$ cat config.mk
export PLATFORM = asap7
export DESIGN_NAME = regfile_ctrl
export DESIGN_NICKNAME = d
export VERILOG_FILES = /design/src/rtl/regfile_ctrl_pkg.sv /design/src/rtl/rf_addr_counter.sv /design/src/rtl/regfile_ctrl.sv
export SDC_FILE = /design/constraint.sdc
export NUM_CORES = 1
export LEC_CHECK = 0
export CORE_MARGIN = 1
export CORE_UTILIZATION = 45
export CORNER = BC
export CTS_CLUSTER_DIAMETER = 50
export DETAILED_ROUTE_END_ITERATION = 10
export DONT_BUFFER_PORTS = 1
export MAX_ROUTING_LAYER = M5
export PLACE_DENSITY = 0.7
export SKIP_LAST_GASP = 1
export SYNTH_ARGS = -nofsm -noshare
export SYNTH_HDL_FRONTEND = slang
export SYNTH_SLANG_ARGS = --single-unit
$ cat constraint.sdc
# times in ps, capacitances in fF
create_clock -name clk -period 430 [get_ports clk]
set_clock_uncertainty 10 [all_clocks]
set_input_delay 64.5 -clock clk [delete_from_list [all_inputs] [get_ports clk]]
set_output_delay 64.5 -clock clk [all_outputs]
set_load 1 [all_outputs]
$ cat src/rtl/regfile_ctrl_pkg.sv
// Shared types and default widths for the register-file sequencer slice.
package regfile_ctrl_pkg;

  localparam int unsigned N_DEF = 4;
  localparam int unsigned W_DEF = 8;

  typedef enum logic [1:0] {
    IDLE = 2'd0,
    FILL = 2'd1,
    DONE = 2'd2
  } state_t;

  typedef struct packed {
    logic [N_DEF-1:0] addr;
    logic [W_DEF-1:0] data;
  } wr_req_t;

endpackage

$ cat src/rtl/rf_addr_counter.sv
// N-bit wrapping address counter with sync clear, enable and terminal-count flag.
module rf_addr_counter
  import regfile_ctrl_pkg::*;
#(
  parameter int unsigned N = N_DEF
) (
  input  logic         clk_i,
  input  logic         rst_ni,
  input  logic         clr_i,
  input  logic         en_i,
  output logic [N-1:0] cnt_o,
  output logic         tc_o
);

  logic [N-1:0] cnt_q, cnt_d;

  always_comb begin
    cnt_d = cnt_q;
    if (clr_i)     cnt_d = '0;
    else if (en_i) cnt_d = cnt_q + N'(1);
  end

  always_ff @(posedge clk_i or negedge rst_ni) begin
    if (!rst_ni) cnt_q <= '0;
    else         cnt_q <= cnt_d;
  end

  assign cnt_o = cnt_q;
  assign tc_o  = (cnt_q == '1);

endmodule

$ cat src/rtl/regfile_ctrl.sv
// Bulk-fill sequencer, write-port arbiter and read-address mux for register_file.
module regfile_ctrl
  import regfile_ctrl_pkg::*;
#(
  parameter int unsigned N = N_DEF,
  parameter int unsigned W = W_DEF
) (
  input  logic         clk,
  input  logic         rst_n,
  input  logic         start_fill,
  input  logic         man_we,
  input  logic [N-1:0] man_addr,
  input  logic [W-1:0] man_data,
  input  logic [N-1:0] man_rs1,
  input  logic [N-1:0] man_rs2,
  input  logic [W-1:0] rand_in,
  input  logic         scan_en,
  input  logic         scan_tick,
  output logic         rf_we,
  output logic [N-1:0] rf_addr_rd,
  output logic [W-1:0] rf_data_in,
  output logic [N-1:0] rf_addr_rs1,
  output logic [N-1:0] rf_addr_rs2,
  output logic         busy,
  output logic         done,
  output logic         ovf
);

  typedef struct packed {
    logic [N-1:0] addr;
    logic [W-1:0] data;
  } req_t;

  state_t       state_q;
  req_t         wr_q, pend_q, man_req, fill_req;
  logic         rf_we_q, busy_q, done_q, ovf_q, pend_vld_q;
  logic         fill_en, fill_tc, scan_tc;
  logic [N-1:0] fill_cnt, scan_cnt;

  assign man_req  = '{addr: man_addr, data: man_data};
  assign fill_req = '{addr: fill_cnt, data: rand_in};

  // Address 0 is issued on the start edge itself, so the counter runs one ahead
  // and wraps back to 0 on the final fill write.
  assign fill_en = (state_q == FILL) || ((state_q == IDLE) && start_fill);

  rf_addr_counter #(.N(N)) u_fill_cnt (
    .clk_i (clk),
    .rst_ni(rst_n),
    .clr_i (!fill_en),
    .en_i  (fill_en),
    .cnt_o (fill_cnt),
    .tc_o  (fill_tc)
  );

  rf_addr_counter #(.N(N)) u_scan_cnt (
    .clk_i (clk),
    .rst_ni(rst_n),
    .clr_i (1'b0),
    .en_i  (scan_tick && scan_en),
    .cnt_o (scan_cnt),
    .tc_o  (scan_tc)
  );

  always_ff @(posedge clk or negedge rst_n) begin
    if (!rst_n) begin
      state_q    <= IDLE;
      wr_q       <= '0;
      pend_q     <= '0;
      pend_vld_q <= 1'b0;
      rf_we_q    <= 1'b0;
      busy_q     <= 1'b0;
      done_q     <= 1'b0;
      ovf_q      <= 1'b0;
    end else begin
      rf_we_q <= 1'b0;
      busy_q  <= 1'b0;
      done_q  <= 1'b0;
      case (state_q)
        IDLE, DONE: begin
          if (state_q == DONE) begin
            done_q  <= 1'b1;
            state_q <= IDLE;
          end
          if ((state_q == IDLE) && start_fill) begin
            state_q <= FILL;
            rf_we_q <= 1'b1;
            busy_q  <= 1'b1;
            wr_q    <= fill_req;
            if (man_we) begin
              if (pend_vld_q) ovf_q <= 1'b1;
              else begin
                pend_vld_q <= 1'b1;
                pend_q     <= man_req;
              end
            end
          end else if (pend_vld_q) begin
            // Pending slot frees on this edge, so a concurrent manual write refills it.
            rf_we_q    <= 1'b1;
            wr_q       <= pend_q;
            pend_vld_q <= man_we;
            if (man_we) pend_q <= man_req;
          end else if (man_we) begin
            rf_we_q <= 1'b1;
            wr_q    <= man_req;
          end
        end
        FILL: begin
          rf_we_q <= 1'b1;
          busy_q  <= 1'b1;
          wr_q    <= fill_req;
          if (fill_tc) state_q <= DONE;
          if (man_we) begin
            if (pend_vld_q) ovf_q <= 1'b1;
            else begin
              pend_vld_q <= 1'b1;
              pend_q     <= man_req;
            end
          end
        end
        default: state_q <= IDLE;
      endcase
    end
  end

  assign rf_we      = rf_we_q;
  assign rf_addr_rd = wr_q.addr;
  assign rf_data_in = wr_q.data;
  assign busy       = busy_q;
  assign done       = done_q;
  assign ovf        = ovf_q;

  assign rf_addr_rs1 = scan_en ? scan_cnt : man_rs1;
  assign rf_addr_rs2 = scan_en ? (scan_tc ? '0 : scan_cnt + N'(1)) : man_rs2;

endmodule

==> results.sh, run 1 <==
export IMPL_synth_compound_area_frac=0.303
export IMPL_r2r_start="state_q[1]"
export IMPL_wl_per_cell_um=1.79
export IMPL_core_sq_um=76.0
export IMPL_vias=2187
export IMPL_crit_arrival_ps=270
export IMPL_vias_per_cell=6.30
export IMPL_synthDominantCellAreaShare=0.419
export IMPL_whs_endpoint="pend_q[11]"
export IMPL_setup_viol=0
export IMPL_grt_usage=0.0840
export IMPL_total_power_mw=0.679
export IMPL_setup_slack_ps=176
export IMPL_dp_hpwl_um=479
export IMPL_dr_pass1_iters=4
export IMPL_ctsResizeCount=0
export IMPL_fp_dieW_um=10.9
export IMPL_filler_cell_count=423
export IMPL_cts_inserted_buffers=5
export IMPL_powerDensity_nw_per_um2=17700
export IMPL_fin_cells=347
export IMPL_critPathLaunchType="flop"
export IMPL_final_common_cell="INVx1"
export IMPL_die_area_sq_um=118
export IMPL_final_cell_mix="INVx1, DFFASRHQNx1, TIEHIx1"
export IMPL_maxCapViolCount=0
export IMPL_grt_pass1_vias=2063
export IMPL_drive_above_1_share=0.322
export IMPL_critPathCaptureType="flop"
export IMPL_drt_iter0_drc=65
export IMPL_grt_max_degree=40
export IMPL_pre_cts_ws_ps=182
export IMPL_hp_start="man_addr[3]"
export IMPL_ys_types=28
export IMPL_ys_warn_count=1
export IMPL_status="complete, no violations"
export IMPL_r2r_cells=4
export IMPL_fin_crit_ps=254
export IMPL_clk_pin_slew_ps=27
export IMPL_start_util=0.464
export IMPL_fp_dieH_um=10.9
export IMPL_slew_headroom=0.603
export IMPL_ant_nets=0
export IMPL_yosys_area_share_adder=0
export IMPL_fin_tns_setup_ps=0
export IMPL_hold_path_class="primary input to flop"
export IMPL_r2r_end="pend_q[9]"
export IMPL_yosys_area_top_type="DFFASRHQNx1"
export IMPL_ys_seq_area_frac=0.419
export IMPL_antenna_cells=0
export IMPL_hold_violations=0
export IMPL_cts_tree="done"
export IMPL_ys_ff_latch=39
export IMPL_r2r_setup_slack_ps=176
export IMPL_grt_first_pass_wirelength_um=996
export IMPL_gr_total_overflow=0
export IMPL_synth_simple_area_share=0.148
export IMPL_worstPathRequired_ps=446
export IMPL_p_leak_nw=18.1
export IMPL_path_class="flop to flop"
export IMPL_period_share=0.590
export IMPL_ioPinCount=58
export IMPL_synth_area_leaders="DFFASRHQNx1, AO211x2, OA21x2"
export IMPL_syn_area_per_cell_sq_um=0.141
export IMPL_netlist_instances=250
export IMPL_port_buffers=0
export IMPL_route_detailed_drc=0
export IMPL_worstMarginPinSlew_ps=127
export IMPL_ir_drop_mv=3.37
export IMPL_finalNetCount=316
export IMPL_synth_comb_area_leader="compound AO/OA/AOI/OAI gates"
export IMPL_max_freq_mhz=3940
export IMPL_maxSlewViolCount=0
export IMPL_synth_xor_area_frac=0.0318
export IMPL_cts_max_path_buffers=2
export IMPL_area_delta_synth_final_pct=8.67
export IMPL_grt_setup_unrepaired="false"
export IMPL_htreeDepth=2
export IMPL_rows=32
export IMPL_wl_um=622
export IMPL_insertion_delay_ps=39
export IMPL_finalWeightedCongestion=0.596
export IMPL_min_path_cells=2
export IMPL_clock_sinks=39
export IMPL_clock_root_buffer="BUFx2"
export IMPL_place_inst=338
export IMPL_syn_area_sq_um=35.3
export IMPL_cp_max_fo=14
-- layout make-up --
cell class / instances / area, sq um / area share
Timing Repair Buffer: 2 / 0.160 / 0.00418
Clock buffer: 7 / 0.671 / 0.0175
Inverter: 45 / 2.06 / 0.0536
Multi-Input combinational cell: 150 / 17.0 / 0.444
Tap cell: 64 / 1.87 / 0.0486
Tie cell: 39 / 1.71 / 0.0445
Clock inverter: 1 / 0.0875 / 0.00228
Sequential cell: 39 / 14.8 / 0.385
-- worst max-delay path, cell delays in order (launching register included) --
cell,delay (ps)
DFFASRHQNx1,71
AND2x2,27
OR3x1,53
AOI21x1,47
OA21x2,26
-- timing repair --
| action | CTS | global route |
|---|---|---|
| hold endpoints to repair | 39 | 0 |
| setup buffers | 0 | 0 |
| endpoints found under the setup margin | 0 | 0 |
| hold buffers | 1 | 0 |
-- report_power, final --
part | internal, mW | total (mW) | switching, mW
registers | 0.228 | 0.281 | 0.0534
logic | 0.173 | 0.316 | 0.143
clock network | 0.0359 | 0.0819 | 0.0460
-- logic make-up after synthesis --
logic type | count (synthesis)
flip-flops | 39
AND/OR/NAND/NOR | 59
XOR/XNOR | 7
buffers and inverters | 60
other | 1
AO/OA/AOI/OAI | 84
-- registers in the layout, indices dropped and copies added, names as in the netlist --
name,count
rf_addr_rd,4
state_q,2
u_scan_cnt.cnt_o,4
busy,1
u_fill_cnt.cnt_o,4
pend_vld_q,1
rf_we,1
ovf,1
rf_data_in,8
done,1
pend_q,12
-- cell usage after synthesis --
cell / instances
OR3x1: 12
INVx4: 1
AO31x2: 3
AOI21x1: 1
OA211x2: 9
INVx1: 42
INVx2: 1
NAND2x1: 14
TIEHIx1: 1
BUFx3: 4
OA21x2: 24
AND2x2: 16
XOR2x2: 2
AO21x1: 21
DFFASRHQNx1: 39
AND3x1: 5
OA31x2: 1
XNOR2x2: 5
BUFx2: 7
BUFx6f: 2
OAI21x1: 12
AO22x1: 1
OR2x2: 5
AO211x2: 12
NOR2x2: 1
NOR2x1: 6
BUFx4f: 2
INVx3: 1
-- worst max path at each step --
stage                    start              to  slack [ps]
floorplan              scan_en  rf_addr_rs2[3]         213
global placement    state_q[1]       pend_q[1]         186
detailed placement  state_q[1]       pend_q[7]         182
CTS                 state_q[1]      pend_q[10]         178
global route        state_q[1]       pend_q[9]         167
finish              state_q[1]       pend_q[9]         176
-- through the flow --
stage	util	hold slack, ps	instance area (sq um)
final	0.505	22.3	38.4
after global routing	0.505	19.7	38.4
after CTS	0.505	21.9	38.4
after detailed placement	0.494	36.5	37.5
after global placement	0.494	36.6	37.5
after floorplan	-	34.5	37.0
-- routing by layer --
metal	wire, um	track usage
M5	33	0.0253
M3	266	0.108
M4	71	0.0308
M6	0	-
M7	0	-
M2	250	0.157
Power figures use the tool's default switching activity.
==> run 2, diff against run 1 <==
- ABC_AREA: default -> 1
- clock period: 430 -> 260 ps (I/O delays scaled with it)
==> results.sh, run 2 <==
export IMPL_cts_inserted_buffers=5
export IMPL_crit_path_cell_trace="NOR2x1 -> XOR2x2 -> NOR2x1 -> AO21x1"
export IMPL_port_buffers=0
export IMPL_antenna_cells=0
export IMPL_slowest_stage="DFFASRHQNx1"
export IMPL_synth_area_leaders="DFFASRHQNx1, NOR2x1, AOI21x1"
export IMPL_start_util=0.469
export IMPL_clk_pin_slew_ps=26
export IMPL_yosys_area_top_type="DFFASRHQNx1"
export IMPL_htreeDepth=2
export IMPL_final_cell_mix="NOR2x1, INVx1, DFFASRHQNx1, TIEHIx1, AOI21x1"
export IMPL_core_sq_um=81.8
export IMPL_top_register="pend_q"
export IMPL_route_detailed_drc=0
export IMPL_grt_max_degree=40
export IMPL_die_area_sq_um=126
export IMPL_finalWeightedCongestion=0.533
export IMPL_yosysMostFrequentCell="NOR2x1"
export IMPL_min_path_cells=3
export IMPL_fin_cells=403
export IMPL_syn_area_sq_um=38.4
export IMPL_wl_m4_um=72
export IMPL_rows=33
export IMPL_ys_seq_area_frac=0.385
export IMPL_async_flop_share=1.00
export IMPL_clock_root_buffer="BUFx2"
export IMPL_total_power_mw=1.11
export IMPL_fin_crit_ps=221
export IMPL_worstMarginPinSlew_ps=126
export IMPL_ys_types=25
export IMPL_synthDominantCellAreaShare=0.385
export IMPL_period_share=0.851
export IMPL_wl_per_cell_um=1.66
export IMPL_maxSlewViolCount=0
export IMPL_wl_um=668
export IMPL_dr_pass1_iters=3
export IMPL_crit_buf_inv=0
export IMPL_whs_endpoint="rf_data_in[4]"
export IMPL_ys_warn_count=1
export IMPL_gr_total_overflow=0
export IMPL_path_class="flop to primary output"
export IMPL_hold_violations=0
export IMPL_p_leak_nw=20.3
export IMPL_synth_ff_type="DFFASRHQNx1"
export IMPL_cp_top_family="flip-flops"
export IMPL_grt_pass1_vias=2327
export IMPL_area_delta_synth_final_pct=9.69
export IMPL_fp_dieW_um=11.2
export IMPL_grt_setup_unrepaired="false"
export IMPL_critPathLaunchType="flop"
export IMPL_drive_above_1_share=0.169
export IMPL_ir_drop_mv=4.64
export IMPL_powerDensity_nw_per_um2=26400
export IMPL_r2r_setup_slack_ps=49
export IMPL_route_m3_wl_um=306
export IMPL_synthTopCellsByCount="NOR2x1, INVx1, DFFASRHQNx1"
export IMPL_setup_slack_ps=38.6
export IMPL_insertion_delay_ps=38
export IMPL_vias=2394
export IMPL_grt_first_pass_wirelength_mm=1.09
export IMPL_slew_headroom=0.607
export IMPL_r2r_start="state_q[0]"
export IMPL_cts_max_path_buffers=2
export IMPL_netlist_instances=292
export IMPL_cp_max_fo=4
export IMPL_hold_path_class="primary input to flop"
export IMPL_ys_ff_latch=39
export IMPL_syn_area_per_cell_sq_um=0.131
export IMPL_critPathCaptureType="primary output"
export IMPL_dp_hpwl_um=507
export IMPL_drt_m2_wl_um=251
export IMPL_final_common_cell="NOR2x1"
export IMPL_max_freq_mhz=4520
export IMPL_vias_per_cell=5.94
export IMPL_place_inst=386
export IMPL_critPathMaxStageDelay_ps=59
export IMPL_fp_dieH_um=11.2
export IMPL_setup_viol=0
export IMPL_cts_tree="done"
export IMPL_fin_tns_setup_ps=0
export IMPL_clock_sinks=39
export IMPL_ctsResizeCount=0
export IMPL_r2r_cells=5
export IMPL_maxCapViolCount=0
export IMPL_crit_arrival_ps=172
export IMPL_finalNetCount=370
export IMPL_r2r_end="rf_data_in[2]"
export IMPL_ioPinCount=58
export IMPL_worstPathRequired_ps=211
export IMPL_status="complete, no violations"
export IMPL_grt_usage=0.0880
export IMPL_cp_common_cell="NOR2x1"
export IMPL_fin_hold_ws_ps=1.68
export IMPL_ant_nets=0
export IMPL_hp_start="rand_in[4]"
export IMPL_drt_iter0_drc=92
export IMPL_pre_cts_ws_ps=55.6
export IMPL_largest_reg_flops=12
## run 2: cell count changes in the layout (fill, tap and decap cells not counted), moves of 8 or more
cell	before	now
INVx1	42	50
AOI21x1	1	27
NOR2x1	6	51
OAI21x1	12	21
OR3x1	12	0
NAND3x1	0	13
OA211x2	9	0
AO211x2	12	0
BUFx2	7	16
OA21x2	24	5
## run 2: how the worst max path moves through the flow
stage	slack [ps]	depth (start not counted)	end	start
3_3_place_gp	60	5	rf_data_in[3]	state_q[0]
3_5_place_dp	56	5	rf_data_in[2]	state_q[0]
6_report	39	4	rf_addr_rs2[2]	u_scan_cnt.cnt_o[1]
2_1_floorplan	80	6	rf_addr_rd[3]	state_q[0]
5_1_grt	30	4	rf_addr_rs2[2]	u_scan_cnt.cnt_o[1]
4_1_cts	37	4	rf_addr_rs2[2]	u_scan_cnt.cnt_o[1]
## run 2: final cells by class
| cell class | instances | area, sq um |
|---|---|---|
| Tap cell | 66 | 1.92 |
| Clock buffer | 8 | 0.744 |
| Fill cell | 445 | 39.7 |
| Multi-Input combinational cell | 183 | 19.3 |
| Tie cell | 39 | 1.71 |
| Timing Repair Buffer | 15 | 1.18 |
| Inverter | 53 | 2.39 |
| Sequential cell | 39 | 14.8 |
## run 2: kinds of logic after synthesis
group	Yosys count	synth area share
flip-flops	39	0.385
buffers and inverters	69	0.109
AND/OR/NAND/NOR	106	0.283
other	1	0.00114
AO/OA/AOI/OAI	73	0.205
XOR/XNOR	4	0.0167
## run 2: per-stage QoR
step	area, sq um	utilization
after floorplan	40.0	-
after global placement	40.7	0.497
after detailed placement	40.7	0.497
after CTS	41.5	0.507
after global routing	42.1	0.514
final	42.1	0.514
## run 2: tightest hold or removal path: stages
cell,delay (ps)
AND2x2,12
NOR2x1,8
AOI21x1,6
## run 2: timing repair
action	4_1_cts	5_1_grt
hold buffers	1	8
setup buffers	0	0
hold endpoints to repair	39	8
## run 2: report_power, final
part           internal [mW]  leakage [nW]  switching (mW)  total [mW]
Sequential             0.341          4.47          0.0718       0.413
Combinational          0.225          15.3           0.339       0.565
Clock                 0.0617         0.533          0.0725       0.134
Total                  0.628          20.3           0.484        1.11
## run 2: metal layers
metal	track usage	vias to the layer above	part of all wire
M1	-	948	-
M2	0.153	1277	0.38
M3	0.124	135	0.46
M4	0.0249	34	0.11
M5	0.0312	0	0.055
M6	-	0	0
M7	-	-	0
